[config.mk]
export PLATFORM = ihp-sg13g2
export DESIGN_NAME = rgbled_frame_ctrl
export DESIGN_NICKNAME = d
export VERILOG_FILES = /design/src/rtl/rgbled_pkg.sv /design/src/rtl/rgbled_phase_tracker.sv /design/src/rtl/rgbled_frame_ctrl.sv
export SDC_FILE = /design/constraint.sdc
export NUM_CORES = 1
export LEC_CHECK = 0
export ABC_AREA = 1
export BUFFER_PORTS_ARGS = -buffer_cell sg13g2_buf_2
export CAP_MARGIN = 15
export CORE_MARGIN = 20
export CORE_UTILIZATION = 40
export DETAILED_ROUTE_END_ITERATION = 6
export HOLD_SLACK_MARGIN = 0.12
export PLACE_DENSITY = 0.56
export SLEW_MARGIN = 20
export SYNTH_ARGS = -nofsm -noshare
export SYNTH_HDL_FRONTEND = slang
export SYNTH_SLANG_ARGS = --single-unit
[constraint.sdc]
create_clock -name clk_i -period 3.7 [get_ports clk_i]
set_input_delay 0.555 -clock clk_i [delete_from_list [all_inputs] [get_ports clk_i]]
set_output_delay 0.555 -clock clk_i [all_outputs]
set_load 0.02 [all_outputs]
[src/rtl/rgbled_pkg.sv]
`default_nettype none
// ============================================================================
// Module   : rgbled_pkg
// Brief    : Shared constants, FSM state type and channel scaling for the
//            RGB LED frame controller.
// Revision : 1.0
// ============================================================================
package rgbled_pkg;

  localparam int BIT_CYCLES = 32;
  localparam int RESET_BITS = 42;
  localparam int CHAN_W     = 8;
  localparam int PIXEL_W    = 3 * CHAN_W;

  typedef enum logic [1:0] {
    IDLE     = 2'd0,
    RUN_RES  = 2'd1,
    RUN_DATA = 2'd2
  } state_e;

  // (c * (b + 1)) >> 8: b = 255 is identity, b = 0 is black.
  function automatic logic [CHAN_W-1:0] scale_chan(input logic [CHAN_W-1:0] c,
                                                   input logic [CHAN_W-1:0] b);
    return CHAN_W'(({{CHAN_W{1'b0}}, c} *
                     ({{CHAN_W{1'b0}}, b} + (2 * CHAN_W)'(1))) >> CHAN_W);
  endfunction

endpackage
`default_nettype wire

[src/rtl/rgbled_phase_tracker.sv]
`default_nettype none
// ============================================================================
// Module   : rgbled_phase_tracker
// Brief    : Bit-exact mirror of the LED driver's tcnt/bcnt counters; flags the
//            last cycle of the reset gap and of the data phase.
// Revision : 1.0
// ============================================================================
module rgbled_phase_tracker
  import rgbled_pkg::*;
#(
  parameter int LEDS = 4
) (
  input  logic clk_i,
  input  logic reset_i,
  input  logic run_i,
  input  logic in_data_i,
  output logic res_end_o,
  output logic data_end_o
);

  localparam int DATA_BITS = LEDS * PIXEL_W;
  localparam int BCNT_MAX  = (DATA_BITS > RESET_BITS) ? DATA_BITS : RESET_BITS;
  localparam int BCNT_W    = $clog2(BCNT_MAX);
  localparam int TCNT_W    = $clog2(BIT_CYCLES);

  localparam logic [TCNT_W-1:0] TCNT_LAST = TCNT_W'(BIT_CYCLES - 1);
  localparam logic [BCNT_W-1:0] RES_LAST  = BCNT_W'(RESET_BITS - 1);
  localparam logic [BCNT_W-1:0] DATA_LAST = BCNT_W'(DATA_BITS - 1);

  logic [TCNT_W-1:0] tcnt_q, tcnt_d;
  logic [BCNT_W-1:0] bcnt_q, bcnt_d;
  logic              bit_end;
  logic              phase_last;

  always_comb begin : p_next
    bit_end    = (tcnt_q == TCNT_LAST);
    phase_last = in_data_i ? (bcnt_q == DATA_LAST) : (bcnt_q == RES_LAST);
    res_end_o  = run_i & ~in_data_i & bit_end & phase_last;
    data_end_o = run_i &  in_data_i & bit_end & phase_last;
    tcnt_d     = tcnt_q;
    bcnt_d     = bcnt_q;
    // The driver holds both counters at zero whenever data_rdy is low.
    if (!run_i) begin
      tcnt_d = '0;
      bcnt_d = '0;
    end else begin
      tcnt_d = tcnt_q + TCNT_W'(1);
      if (bit_end) begin
        bcnt_d = phase_last ? '0 : bcnt_q + BCNT_W'(1);
      end
    end
  end

  always_ff @(posedge clk_i) begin : p_regs
    if (reset_i) begin
      tcnt_q <= '0;
      bcnt_q <= '0;
    end else begin
      tcnt_q <= tcnt_d;
      bcnt_q <= bcnt_d;
    end
  end

endmodule
`default_nettype wire

[src/rtl/rgbled_frame_ctrl.sv]
`default_nettype none
// ============================================================================
// Module   : rgbled_frame_ctrl
// Brief    : Shadow-buffered frame controller; swaps committed frames into the
//            driver bus only in the reset gap. RGBLED_BRIGHTNESS_EN adds bright_i.
// Revision : 1.0
// ============================================================================
module rgbled_frame_ctrl
  import rgbled_pkg::*;
#(
  parameter int LEDS         = 4,
  parameter int BITS_PER_LED = 24
) (
  input  logic                    clk_i,
  input  logic                    reset_i,
  input  logic                    wr_valid_i,
  output logic                    wr_ready_o,
  input  logic [$clog2(LEDS)-1:0] wr_addr_i,
  input  logic [PIXEL_W-1:0]      wr_data_i,
  input  logic                    commit_i,
  input  logic                    enable_i,
`ifdef RGBLED_BRIGHTNESS_EN
  input  logic [CHAN_W-1:0]       bright_i,
`endif
  output logic                    commit_pending_o,
  output logic [LEDS*PIXEL_W-1:0] led_data_o,
  output logic                    led_data_rdy_o,
  output logic                    frame_done_o
);

  localparam int            AW     = $clog2(LEDS);
  localparam int            LW     = LEDS * PIXEL_W;
  localparam logic [AW:0]   LEDS_A = (AW + 1)'(LEDS);

  if (BITS_PER_LED != PIXEL_W) begin : g_bad_bits_per_led
    $error("rgbled_frame_ctrl: BITS_PER_LED must be 24");
  end

  state_e          state_q, state_d;
  logic            rdy_q, rdy_d;
  logic            fd_q, fd_d;
  logic            pend_q, pend_d;
  logic            ready_q, ready_d;
  logic [LW-1:0]   shadow_q, shadow_d;
  logic [LW-1:0]   led_q, led_d;
  logic [LW-1:0]   frame_img;
  logic            commit_acc;
  logic            copy;
  logic            res_end;
  logic            data_end;

  rgbled_phase_tracker #(
    .LEDS (LEDS)
  ) u_phase (
    .clk_i      (clk_i),
    .reset_i    (reset_i),
    .run_i      (rdy_q),
    .in_data_i  (state_q == RUN_DATA),
    .res_end_o  (res_end),
    .data_end_o (data_end)
  );

  // Out-of-range addresses complete the handshake but leave the shadow intact.
  always_comb begin : p_shadow
    shadow_d = shadow_q;
    if (wr_valid_i && ready_q && ({1'b0, wr_addr_i} < LEDS_A)) begin
      shadow_d[wr_addr_i*PIXEL_W +: PIXEL_W] = wr_data_i;
    end
  end

`ifdef RGBLED_BRIGHTNESS_EN
  for (genvar c = 0; c < LEDS * 3; c++) begin : g_chan
    assign frame_img[c*CHAN_W +: CHAN_W] = scale_chan(shadow_d[c*CHAN_W +: CHAN_W], bright_i);
  end
`else
  assign frame_img = shadow_d;
`endif

  always_comb begin : p_fsm
    state_d    = state_q;
    fd_d       = 1'b0;
    commit_acc = commit_i & ~pend_q;
    unique case (state_q)
      IDLE: begin
        if (enable_i) state_d = RUN_RES;
      end
      RUN_RES: begin
        if (!enable_i)    state_d = IDLE;
        else if (res_end) state_d = RUN_DATA;
      end
      RUN_DATA: begin
        if (data_end) begin
          state_d = enable_i ? RUN_RES : IDLE;
          fd_d    = 1'b1;
        end
      end
      default: state_d = IDLE;
    endcase
    // Outside the data phase a commit lands at once; inside it waits for the
    // frame-end edge, which a commit arriving on that very edge also shares.
    copy    = (commit_acc & (state_q != RUN_DATA)) | (data_end & (commit_acc | pend_q));
    pend_d  = data_end ? 1'b0 : (pend_q | (commit_acc & (state_q == RUN_DATA)));
    ready_d = ~pend_d;
    rdy_d   = (state_d != IDLE);
    led_d   = copy ? frame_img : led_q;
  end

  always_ff @(posedge clk_i) begin : p_regs
    if (reset_i) begin
      state_q  <= IDLE;
      rdy_q    <= 1'b0;
      fd_q     <= 1'b0;
      pend_q   <= 1'b0;
      ready_q  <= 1'b0;
      shadow_q <= '0;
      led_q    <= '0;
    end else begin
      state_q  <= state_d;
      rdy_q    <= rdy_d;
      fd_q     <= fd_d;
      pend_q   <= pend_d;
      ready_q  <= ready_d;
      shadow_q <= shadow_d;
      led_q    <= led_d;
    end
  end

  assign wr_ready_o       = ready_q;
  assign commit_pending_o = pend_q;
  assign led_data_o       = led_q;
  assign led_data_rdy_o   = rdy_q;
  assign frame_done_o     = fd_q;

endmodule
`default_nettype wire

[Word-level counts from Yosys, hierarchy flattened]
Index checks and enable logic that the tools add are counted.
Word-level totals
  output and inout port bits: 100
  bits in registers: 210
Operators by class
  multipliers: 1
  bitwise gates (word level): 17
  reduce and logical (&&, ||, !) cells: 5
  equal/unequal tests: 6
  add/subtract/negate cells: 3
  multiplexer cells: 12
  shift operators: 2
Operators by type and width (number)
  $bwmux 96: 1
  $mux 96: 1
  $shift 24x34->96 const A: 1
  $shiftx 24x34->96: 1
  $neg 7->34: 1
  $and 1x1->1: 10
  $mux 2: 4
  $add 7x1->7 const B: 1
  $eq 7x6->1 const B: 1
  $eq 7x7->1 const B: 1
  $mux 7: 1
  $pmux 2 s3: 1
  $add 5x1->5 const B: 1
  $eq 5x5->1 const B: 1
  $mul 2x2->4 const B: 1
  $mux 1: 4
  $not 1->1: 4
  $reduce_or 2->1: 2
  $or 1x1->1: 3
  $eq 2x1->1 const B: 1
  $eq 2x2->1 const B: 1
  $logic_not 2->1: 1
  $ne 2x2->1 const B: 1
  $reduce_bool 2->1: 1
  $logic_and 1x1->1: 1

[Depth between registers and ports, before layout]
Gate-level depths: netlist of the first run.
  word-level depth: 9
  mapped depth: 16
  depth with buffers taken out: 12

[Hierarchy]
A second synthesis of the first run with hierarchy kept.
Second synthesis, totals
  cells, all modules: 1072
  area, all modules: 18234.7 sq um
Modules (own cells, without submodules)
  rgbled_frame_ctrl: area each 17108.0 sq um, seq. area each 9699.8 sq um, cells an instance 997, instances 1
  rgbled_phase_tracker: area each 1126.7 sq um, seq. area each 587.9 sq um, cells an instance 75, instances 1

[Worst setup path after synthesis of the first run]
OpenSTA, ideal clock, no wires.
  kind: input to register
  start: input wr_valid_i
  end: register led_q[10] (netlist: led_data_o[10])
  data arrival time: 1.392 ns
  setup time: 0.118 ns
  buffers on the path: 3
  cell stages on the path: 10
  slack: 2.190 ns
  path through: nand2_1 > nor2_1 > buf_2 > nand2_1 > buf_1 > buf_1 > a21oi_1 > nand2_1 > nand2_1 > nor2b_1
On the way
  word-level cells in the longest chain between the ends: 2
RTL lines
  start, declared: line rgbled_frame_ctrl.sv:16  | input logic wr_valid_i,
  $logic_and 1x1->1: line rgbled_frame_ctrl.sv:66  | if (wr_valid_i && ready_q && ({1'b0, wr_addr_i} < LEDS_A)) begin
  $mux 96: line rgbled_frame_ctrl.sv:66
  end signal, assigned: line rgbled_frame_ctrl.sv:124  | led_q <= led_d;
  end, declared: line rgbled_frame_ctrl.sv:45  | logic [LW-1:0] led_q, led_d;
Every way passes these cells.
A chain may end at the register's enable or synchronous reset.

[Final worst setup path of the first run]
  start: register u_phase.tcnt_q[0]
  end: register led_q[4] (netlist: led_data_o[4])
On the way
  word-level cells in the longest chain between the ends: 5
RTL lines
  start, declared: line rgbled_phase_tracker.sv:30  | logic [TCNT_W-1:0] tcnt_q, tcnt_d;
  start signal, assigned: line rgbled_phase_tracker.sv:59  | tcnt_q <= tcnt_d;
  $eq 5x5->1: line rgbled_phase_tracker.sv:36  | bit_end = (tcnt_q == TCNT_LAST);
  $and 1x1->1 (2 in a row): line rgbled_phase_tracker.sv:39  | data_end_o = run_i & in_data_i & bit_end & phase_last;
  $and 1x1->1: line rgbled_frame_ctrl.sv:101  | copy = (commit_acc & (state_q != RUN_DATA)) | (data_end & (commit_acc | pend_q));
  $or 1x1->1: line rgbled_frame_ctrl.sv:101
Every way passes these cells.

==> flow_metrics.py, run 1 <==
metrics = {
    "outcome": {
        "outcome": "finished, final reports clean",
    },
    "global_routing": {
        "grt-ovfl-total": 0,
        "grt_pass1_vias": 8031,
        "grt_max_degree": 9,
        "use_metal2": 0.194,
        "grtUsageTotal": 0.0761,
        "grt.metal3_usage": 0.118,
        "antenna_found_initial": 0,
        "grt_first_pass_wirelength_um": 54900,
        "busiest_layer": "Metal2",
        "use_metal4": 0,
    },
    "hold_path": {
        "hold_path_class": "reg2reg",
        "hold_end": "u_phase.tcnt_q[0]",
        "hold_start": "u_phase.tcnt_q[0]",
        "min_path_cells": 1,
    },
    "sta": {
        "fin_skew_ns": 0.00791,
        "finalCriticalPeriod_ns": 2.20,
        "period_share": 0.594,
        "worstMarginPinSlew_ns": 0.570,
        "slew_headroom": 0.773,
        "drv_fanout": 0,
        "totalNegativeSetupSlack_ns": 0,
        "finalSetupViolCount": 0,
        "slew_viol_final": 0,
        "whs_ns": 0.281,
        "fmax_mhz": 455,
        "rsz0062_at_grt": "no",
        "hold_viol": 0,
    },
    "setup_path": {
        "worstPathMaxFanout": 8,
        "crit_family": "simple AND/OR/NAND/NOR gates",
        "cpMostUsedCell": "buf_1",
        "critPathBufInv": 5,
        "crit_type": "reg2reg",
        "rrSetupSlack_ns": 1.50,
        "end_kind": "flop",
        "max_stage_delay_ns": 0.25,
        "crit_chain": "nand2_2 -> nor2b_2 -> nand3_1 -> nor2_2 -> nand2_2 -> nand2_1 -> nand3_1 -> buf_1 -> buf_1 -> buf_1 -> buf_1 -> buf_1 -> nand3b_1 -> nor2b_1",
        "slowest_stage": "nand3_1",
        "required_ns": 3.87,
        "r2r-start": "u_phase.tcnt_q[0]",
        "worst_ep_arrival_time_ns": 2.37,
        "ff2ff_path_depth": 14,
        "r2r_end": "led_data_o[4]",
        "start_kind": "flop",
    },
    "yosys": {
        "syn_inst": 1103,
        "synthDistinctLibCells": 24,
        "avgSynthCellArea_um2": 16.2,
        "yosysSeqAreaShare": 0.577,
        "ys_ff_latch": 210,
        "synth_warnings": 1,
        "synth_top_area_cell": "dfrbpq_1",
        "synth_top_area_share": 0.577,
        "syn_area_mm2": 0.0178,
        "synth_area_leaders": "dfrbpq_1 (58%), nand2_1 (10%), nor2_1 (6.6%)",
    },
    "job": {
        "drv_cap": 0,
    },
    "cts": {
        "hold_buffers": 0,
        "ctsLongestPathBuffers": 3,
        "clk_latency_ns": 0.30,
        "cts.repair.resized": 0,
        "cts-htree-levels": 2,
        "cts_buffers": 32,
        "clkTransAtPathRegs_ns": 0.03,
        "cts_tree": "done",
        "numClockSinks": 210,
        "postCtsSetupBuffers": 0,
        "ctsRootBufferMaster": "buf_8",
    },
    "die": {
        "tap_cells": 0,
        "start_util": 0.407,
        "die-height_um": 251,
        "num_rows": 55,
        "core_mm2": 0.0438,
        "die_area_mm2": 0.0630,
        "io_pins": 131,
        "die_w_um": 251,
    },
    "power_and_ir_drop": {
        "power_density_mw_per_mm2": 249,
        "leakage_nw": 1460,
        "power.total_mw": 5.46,
        "ir_drop_mv": 3.36,
    },
    "drt": {
        "wl_metal2_um": 19600,
        "wl_per_cell_um": 23.9,
        "drt_pass1_iterations": 4,
        "wl_metal4_um": 917,
        "routed_wl_um": 36000,
        "drc": 0,
        "ant_nets": 0,
        "viasPerCell": 4.97,
        "via_count": 7487,
        "wl_metal3_um": 15400,
        "drt_iter0_drc": 417,
    },
    "placement": {
        "dp_hpwl_um": 28900,
        "io_buffers": 130,
        "placed_area_mm2": 0.0205,
        "dp_cells": 1471,
        "place_congestion": 0.500,
    },
    "cells_and_area": {
        "antennaDiodeCount": 0,
        "fin_area_mm2": 0.0220,
        "fin_cells": 1505,
        "final_layout_size_suffix_gt1_frac": 0.114,
        "area.growth.synth_to_final_pct": 23.2,
        "nets": 1536,
        "final_common_cell": "nand2_1",
        "final_cell_mix": "nand2_1 (248), dfrbpq_1 (210), tiehi (210), nor2_1 (161), buf_2 (131)",
    },
}
## kinds of logic (layout without fill, tap and decap cells)
family	Yosys count	count (layout)	synth area share
buffers and inverters	142	335	0.0626
other	1	210	0.000407
AO/OA/AOI/OAI	114	114	0.0604
AND/OR/NAND/NOR	636	636	0.299
flip-flops	210	210	0.577
## power breakdown
part,internal (mW),switching [mW]
sequential,3.18,0.0243
clock,1.23,0.663
combinational,0.140,0.218
## routing by layer
layer   vias to the layer above  share of wire
Metal1                     4249              -
Metal2                     3179           0.55
Metal3                       59           0.43
Metal4                        0          0.025
Metal5                        -              0
## worst max path at each step
| stage | depth (start not counted) | end | slack (ns) | start |
|---|---|---|---|---|
| 5_1_grt | 15 | led_data_o[8] | 1.26 | u_phase.tcnt_q[0] |
| 2_1_floorplan | 10 | led_data_o[10] | 2.19 | wr_valid_i |
| 4_1_cts | 14 | led_data_o[3] | 1.47 | u_phase.tcnt_q[0] |
| 6_report | 14 | led_data_o[4] | 1.50 | u_phase.tcnt_q[0] |
| 3_5_place_dp | 10 | led_data_o[51] | 1.50 | wr_valid_i |
| 3_3_place_gp | 10 | led_data_o[51] | 1.54 | wr_valid_i |
## Yosys cell counts
| cell | n |
|---|---|
| a21o_1 | 1 |
| buf_16 | 1 |
| a21oi_2 | 1 |
| a22oi_1 | 18 |
| o21ai_1 | 42 |
| and2_1 | 1 |
| nand2_1 | 248 |
| nor2b_2 | 1 |
| nand3_1 | 20 |
| inv_1 | 65 |
| nor2b_1 | 107 |
| nor2_1 | 161 |
| buf_1 | 52 |
| nand2_2 | 3 |
| buf_4 | 9 |
| nor2_2 | 1 |
| buf_8 | 5 |
| a21oi_1 | 52 |
| nand2b_1 | 1 |
| buf_2 | 10 |
| nor3_1 | 13 |
| dfrbpq_1 | 210 |
| tiehi | 1 |
| nand3b_1 | 80 |
## registers in the layout, summed over array words and instances (netlist names)
name              count
commit_pending_o      1
led_data_rdy_o        1
u_phase.bcnt_q        7
frame_done_o          1
wr_ready_o            1
led_data_o           96
shadow_q             96
u_phase.tcnt_q        5
state_q               2
## layout make-up
| type | instances | area, um^2 |
|---|---|---|
| Inverter | 65 | 354 |
| Sequential cell | 210 | 10300 |
| Tie cell | 210 | 1520 |
| Clock buffer | 34 | 1430 |
| Multi-Input combinational cell | 750 | 6400 |
| Timing Repair Buffer | 236 | 1950 |
| Fill cell | 2607 | 21900 |
## worst reg2reg max path, stage delays in order, from the launching register on
cell,delay (ns)
dfrbpq_1,0.20
nand2_2,0.06
nor2b_2,0.08
nand3_1,0.20
nor2_2,0.11
nand2_2,0.09
nand2_1,0.06
nand3_1,0.25
buf_1,0.20
buf_1,0.16
buf_1,0.16
buf_1,0.15
buf_1,0.17
nand3b_1,0.07
nor2b_1,0.10
## metrics by stage
step,util,setup WS [ns]
finish,0.501,1.50
global route,0.501,1.26
CTS,0.501,1.47
detailed placement,0.468,1.50
global placement,0.468,1.54
floorplan,-,2.19
(Power assumes the default switching activity.)
==> inputs of run 2 (changes only) <==
--- a/config.mk
+++ b/config.mk
@@ -12,7 +12,7 @@
 export CORE_UTILIZATION = 40
 export DETAILED_ROUTE_END_ITERATION = 6
 export HOLD_SLACK_MARGIN = 0.12
-export PLACE_DENSITY = 0.56
+export PLACE_DENSITY = 0.58
 export SLEW_MARGIN = 20
 export SYNTH_ARGS = -nofsm -noshare
 export SYNTH_HDL_FRONTEND = slang
==> constraint.sdc (replaced) <==
create_clock -name clk_i -period 1.8 [get_ports clk_i]
set_input_delay 0.27 -clock clk_i [delete_from_list [all_inputs] [get_ports clk_i]]
set_output_delay 0.27 -clock clk_i [all_outputs]
set_load 0.02 [all_outputs]
==> flow_metrics.py, run 2 (synthesis gave the netlist of run 1 again) <==
metrics = {
    "sta": {
        "fmax_mhz": 625,
        "totalNegativeSetupSlack_ns": 0,
        "hold_viol": 0,
        "rsz0062_at_grt": "no",
        "slew_viol_final": 0,
        "worstMarginPinSlew_ns": 0.307,
        "drv_fanout": 0,
        "finalSetupViolCount": 0,
        "slew_headroom": 0.878,
        "finalCriticalPeriod_ns": 1.60,
        "fin_skew_ns": 0.00468,
        "whs_ns": 0.153,
        "worst_slack_ns": 0.201,
        "period_share": 0.888,
    },
    "drt": {
        "wl_metal2_um": 19200,
        "drt_pass1_iterations": 4,
        "wl_metal3_um": 16200,
        "routed_wl_um": 35800,
        "drc": 0,
        "ant_nets": 0,
        "wl_metal4_um": 478,
        "drt_iter0_drc": 312,
        "via_count": 7582,
        "viasPerCell": 4.97,
        "wl_per_cell_um": 23.5,
    },
    "die": {
        "num_rows": 55,
        "io_pins": 131,
        "start_util": 0.407,
        "die_area_mm2": 0.0630,
        "die-height_um": 251,
        "die_w_um": 251,
        "tap_cells": 0,
        "core_mm2": 0.0438,
    },
    "cts": {
        "cts_buffers": 32,
        "numClockSinks": 210,
        "cts-htree-levels": 2,
        "ctsLongestPathBuffers": 3,
        "cts_tree": "done",
        "ctsRootBufferMaster": "buf_8",
        "clk_latency_ns": 0.30,
        "clkTransAtPathRegs_ns": 0.03,
    },
    "setup_path": {
        "startpoint": "u_phase.tcnt_q[0]",
        "worstPathMaxFanout": 8,
        "r2r_end": "led_data_o[68]",
        "worst_ep_arrival_time_ns": 1.77,
        "end_kind": "flop",
        "rrSetupSlack_ns": 0.20,
        "r2r-start": "u_phase.tcnt_q[0]",
        "crit_type": "reg2reg",
        "ff2ff_path_depth": 12,
        "required_ns": 1.97,
        "start_kind": "flop",
    },
    "power_and_ir_drop": {
        "seqPwrFrac": 0.586,
        "clkPwrFrac": 0.346,
        "intPower_mw": 9.37,
        "power_density_mw_per_mm2": 506,
        "p_sw_frac": 0.166,
        "power.switching_mw": 1.86,
        "leakage_nw": 1450,
        "ir_drop_mv": 14.6,
        "comb_power_share": 0.067,
    },
    "global_routing": {
        "grt.metal3_usage": 0.125,
        "grt-ovfl-total": 0,
        "use_metal2": 0.184,
        "grt_max_degree": 9,
        "busiest_layer": "Metal2",
        "use_metal4": 0.000627,
        "grtUsageTotal": 0.0758,
        "antenna_found_initial": 0,
        "grt_pass1_vias": 8138,
        "grt_first_pass_wirelength_um": 54800,
    },
    "cells_and_area": {
        "area.growth.synth_to_final_pct": 24.6,
        "final_layout_size_suffix_gt1_frac": 0.128,
        "antennaDiodeCount": 0,
        "final_common_cell": "nand2_1",
        "fin_area_mm2": 0.0222,
        "final_cell_mix": "nand2_1 (248), dfrbpq_1 (210), tiehi (210), nor2_1 (161), buf_2 (150)",
        "final_core_util": 0.507,
        "nets": 1556,
        "n_fill_cell": 2589,
    },
    "placement": {
        "place_congestion": 0.499,
        "place_ws_ns": 0.171,
        "placed_area_mm2": 0.0207,
        "dp_hpwl_um": 28600,
        "io_buffers": 130,
    },
    "hold_path": {
        "min_path_cells": 2,
        "hold_start": "reset_i",
        "hold_end": "led_data_rdy_o",
        "hold_path_class": "in2reg",
    },
    "job": {
        "drv_cap": 0,
    },
    "outcome": {
        "outcome": "finished, final reports clean",
    },
}
[run 2: cell count changes in the layout (fill, tap and decap cells not counted)]
cell   change
buf_4      +2
buf_8      +3
buf_1      -4
buf_2     +19
[run 2: per-layer routing]
metal   part of all wire  vias to the layer above
Metal1                 -                     4283
Metal2              0.53                     3236
Metal3              0.45                       63
Metal4             0.013                        0
Metal5                 0                        -
[run 2: how the worst max path moves through the flow]
stage	to	slack, ns
floorplan	led_data_o[40]	0.47
global placement	led_data_o[11]	0.24
detailed placement	led_data_o[49]	0.17
CTS	led_data_o[53]	0.15
global route	led_data_o[68]	0.003
finish	led_data_o[68]	0.20
[run 2: layout make-up]
| class | count | area [um^2] | area share |
|---|---|---|---|
| Inverter | 65 | 354 | 0.0159 |
| Tie cell | 210 | 1520 | 0.0687 |
| Sequential cell | 210 | 10300 | 0.463 |
| Clock buffer | 34 | 1430 | 0.0646 |
| Timing Repair Buffer | 256 | 2190 | 0.0988 |
| Multi-Input combinational cell | 750 | 6400 | 0.289 |
[run 2: power by group through the flow]
stage / Clock [mW] / Combinational [mW] / Sequential [mW]
floorplan: 0 / 0.428 / 6.70
global route: 4.10 / 0.857 / 6.60
detailed placement: 0 / 0.763 / 6.64
global placement: 0 / 0.758 / 6.64
finish: 3.89 / 0.757 / 6.59
CTS: 3.95 / 0.767 / 6.59
[run 2: what timing repair did]
action	in CTS	in global routing
setup buffers	0	1
hold buffers	0	0
resized for setup	0	8
endpoints found under the setup margin	0	20
[run 2: metrics by stage]
stage	std cells	total power, mW
after floorplan	1312	7.12
after CTS	1524	11.3
after global routing	1525	11.5
after detailed placement	1490	7.40
final	1525	11.2
after global placement	1488	7.40
[run 2: worst max-delay path, cell delays in order, from the launching register on]
cell and delay, ns:
dfrbpq_1 0.20, nand2_2 0.07, nor2b_2 0.08, nand3_1 0.14, nor2_2 0.10, nand2_2 0.08, nand2_1 0.06, nand3_1 0.14
buf_2 0.12, buf_2 0.14, buf_1 0.17, nand3b_1 0.07, nor2b_1 0.11
==> inputs of run 3 (changes only) <==
--- a/config.mk
+++ b/config.mk
@@ -9,10 +9,10 @@
 export BUFFER_PORTS_ARGS = -buffer_cell sg13g2_buf_2
 export CAP_MARGIN = 15
 export CORE_MARGIN = 20
-export CORE_UTILIZATION = 40
+export CORE_UTILIZATION = 32
 export DETAILED_ROUTE_END_ITERATION = 6
 export HOLD_SLACK_MARGIN = 0.12
-export PLACE_DENSITY = 0.58
+export PLACE_DENSITY = 0.48
 export SLEW_MARGIN = 20
 export SYNTH_ARGS = -nofsm -noshare
 export SYNTH_HDL_FRONTEND = slang
==> flow_metrics.py, run 3 (synthesis gave the netlist of run 1 again) <==
metrics = {
    "outcome": {
        "outcome": "finished, final reports clean",
    },
    "setup_path": {
        "worst-path-stages": 12,
        "crit_chain": "nand2_2 -> nor2b_2 -> nand3_1 -> nor2_2 -> nand2_2 -> nand2_1 -> nand3_1 -> buf_4 -> buf_2 -> buf_1 -> nand3b_1 -> nor2b_1",
        "worstPathMaxFanout": 8,
        "worst_ep_arrival_time_ns": 1.73,
        "end_kind": "flop",
        "max_stage_delay_ns": 0.19,
        "crit_type": "reg2reg",
        "start_kind": "flop",
        "required_ns": 1.98,
        "crit_family": "simple AND/OR/NAND/NOR gates",
        "slowest_stage": "dfrbpq_1",
        "ff2ff_path_depth": 12,
        "critPathBufInv": 3,
    },
    "cells_and_area": {
        "final_common_cell": "nand2_1",
        "final_cell_mix": "nand2_1 (248), dfrbpq_1 (210), tiehi (210), nor2_1 (161), buf_2 (141)",
        "multi_input_area_mm2": 0.00640,
        "fin_area_mm2": 0.0223,
        "n_fill_cell": 3452,
        "area.growth.synth_to_final_pct": 24.9,
        "final_layout_size_suffix_gt1_frac": 0.126,
        "antennaDiodeCount": 0,
        "nets": 1557,
        "final_core_util": 0.410,
        "regArea_mm2": 0.0103,
    },
    "global_routing": {
        "grtUsageTotal": 0.0666,
        "grt_pass1_vias": 8190,
        "grt_first_pass_wirelength_um": 58300,
        "grt-ovfl-total": 0,
        "antenna_found_initial": 0,
        "grt_max_degree": 9,
    },
    "cts": {
        "ctsRootBufferMaster": "buf_8",
        "numClockSinks": 210,
        "clk_latency_ns": 0.31,
        "cts_buffers": 32,
        "postCtsSetupBuffers": 0,
        "cts_tree": "done",
        "cts-htree-levels": 2,
        "clkTransAtPathRegs_ns": 0.03,
        "ctsLongestPathBuffers": 3,
        "cts.repair.resized": 0,
    },
    "power_and_ir_drop": {
        "power.switching_mw": 1.92,
        "ir_drop_mv": 5.67,
        "leakage_nw": 2100,
        "intPower_mw": 9.37,
        "seqPwrFrac": 0.583,
        "power_density_mw_per_mm2": 508,
        "comb_power_share": 0.068,
        "clkPwrFrac": 0.349,
        "p_sw_frac": 0.170,
    },
    "hold_path": {
        "min_path_cells": 3,
        "hold_path_class": "in2reg",
    },
    "die": {
        "die_w_um": 276,
        "die-height_um": 276,
        "io_pins": 131,
        "num_rows": 61,
        "core_mm2": 0.0543,
        "tap_cells": 0,
        "die_area_mm2": 0.0761,
        "start_util": 0.328,
    },
    "drt": {
        "ant_nets": 0,
        "via_count": 7680,
        "viasPerCell": 5.03,
        "wl_per_cell_um": 25.4,
        "drt_iter0_drc": 260,
        "routed_wl_um": 38800,
        "drc": 0,
        "drt_pass1_iterations": 4,
    },
    "sta": {
        "drv_fanout": 0,
        "whs_ns": 0.216,
        "rsz0062_at_grt": "no",
        "slew_headroom": 0.882,
        "finalCriticalPeriod_ns": 1.55,
        "period_share": 0.861,
        "fmax_mhz": 645,
        "fin_skew_ns": 0.0109,
        "totalNegativeSetupSlack_ns": 0,
        "slew_viol_final": 0,
        "hold_viol": 0,
        "finalSetupViolCount": 0,
        "worstMarginPinSlew_ns": 0.295,
    },
    "placement": {
        "place_congestion": 0.504,
        "io_buffers": 130,
        "dp_hpwl_um": 31000,
        "placed_area_mm2": 0.0208,
    },
    "job": {
        "drv_cap": 0,
    },
}
-- run 3: final timing paths --
path                startpoint           endpoint  slack, ns
max          u_phase.tcnt_q[1]     led_data_o[11]       0.25
min               wr_data_i[9]       shadow_q[57]       0.22
max reg2reg  u_phase.tcnt_q[1]     led_data_o[11]       0.25
min reg2reg  u_phase.tcnt_q[0]  u_phase.tcnt_q[0]       0.28
-- run 3: power by group through the flow --
stage	logic (mW)	clock network [mW]	registers, mW
2_1_floorplan	0.428	0	6.70
3_3_place_gp	0.781	0	6.64
3_5_place_dp	0.781	0	6.64
4_1_cts	0.788	3.99	6.59
5_1_grt	0.873	4.16	6.60
6_report	0.770	3.94	6.59
-- run 3: area by class of cell --
cell class                      count  area share
Clock buffer                       34      0.0644
Timing Repair Buffer              257       0.101
Multi-Input combinational cell    750       0.288
Inverter                           65      0.0159
Sequential cell                   210       0.462
Tie cell                          210      0.0685
-- run 3: tightest hold or removal path, stage by stage --
cell     delay [ns]
buf_2          0.08
a21oi_1        0.10
nor2_1         0.04
-- run 3: per-layer routing --
metal / global-route usage / up-vias / routed length [um]
Metal5: 0 / - / 13
Metal4: 0.00141 / 6 / 975
Metal3: 0.112 / 67 / 17900
Metal1: - / 4291 / -
Metal2: 0.158 / 3316 / 19900
-- run 3: stage by stage --
stage               setup WS (ns)  total power [mW]  instances
global route               0.0621              11.6       1526
floorplan                   0.470              7.12       1312
global placement            0.251              7.42       1490
CTS                         0.210              11.4       1526
detailed placement          0.245              7.42       1490
finish                      0.250              11.3       1526
-- run 3: what timing repair did --
| action | 4_1_cts | 5_1_grt |
|---|---|---|
| hold buffers | 2 | 0 |
| endpoints found under the hold margin | 2 | 0 |
| setup endpoints to repair | 0 | 0 |
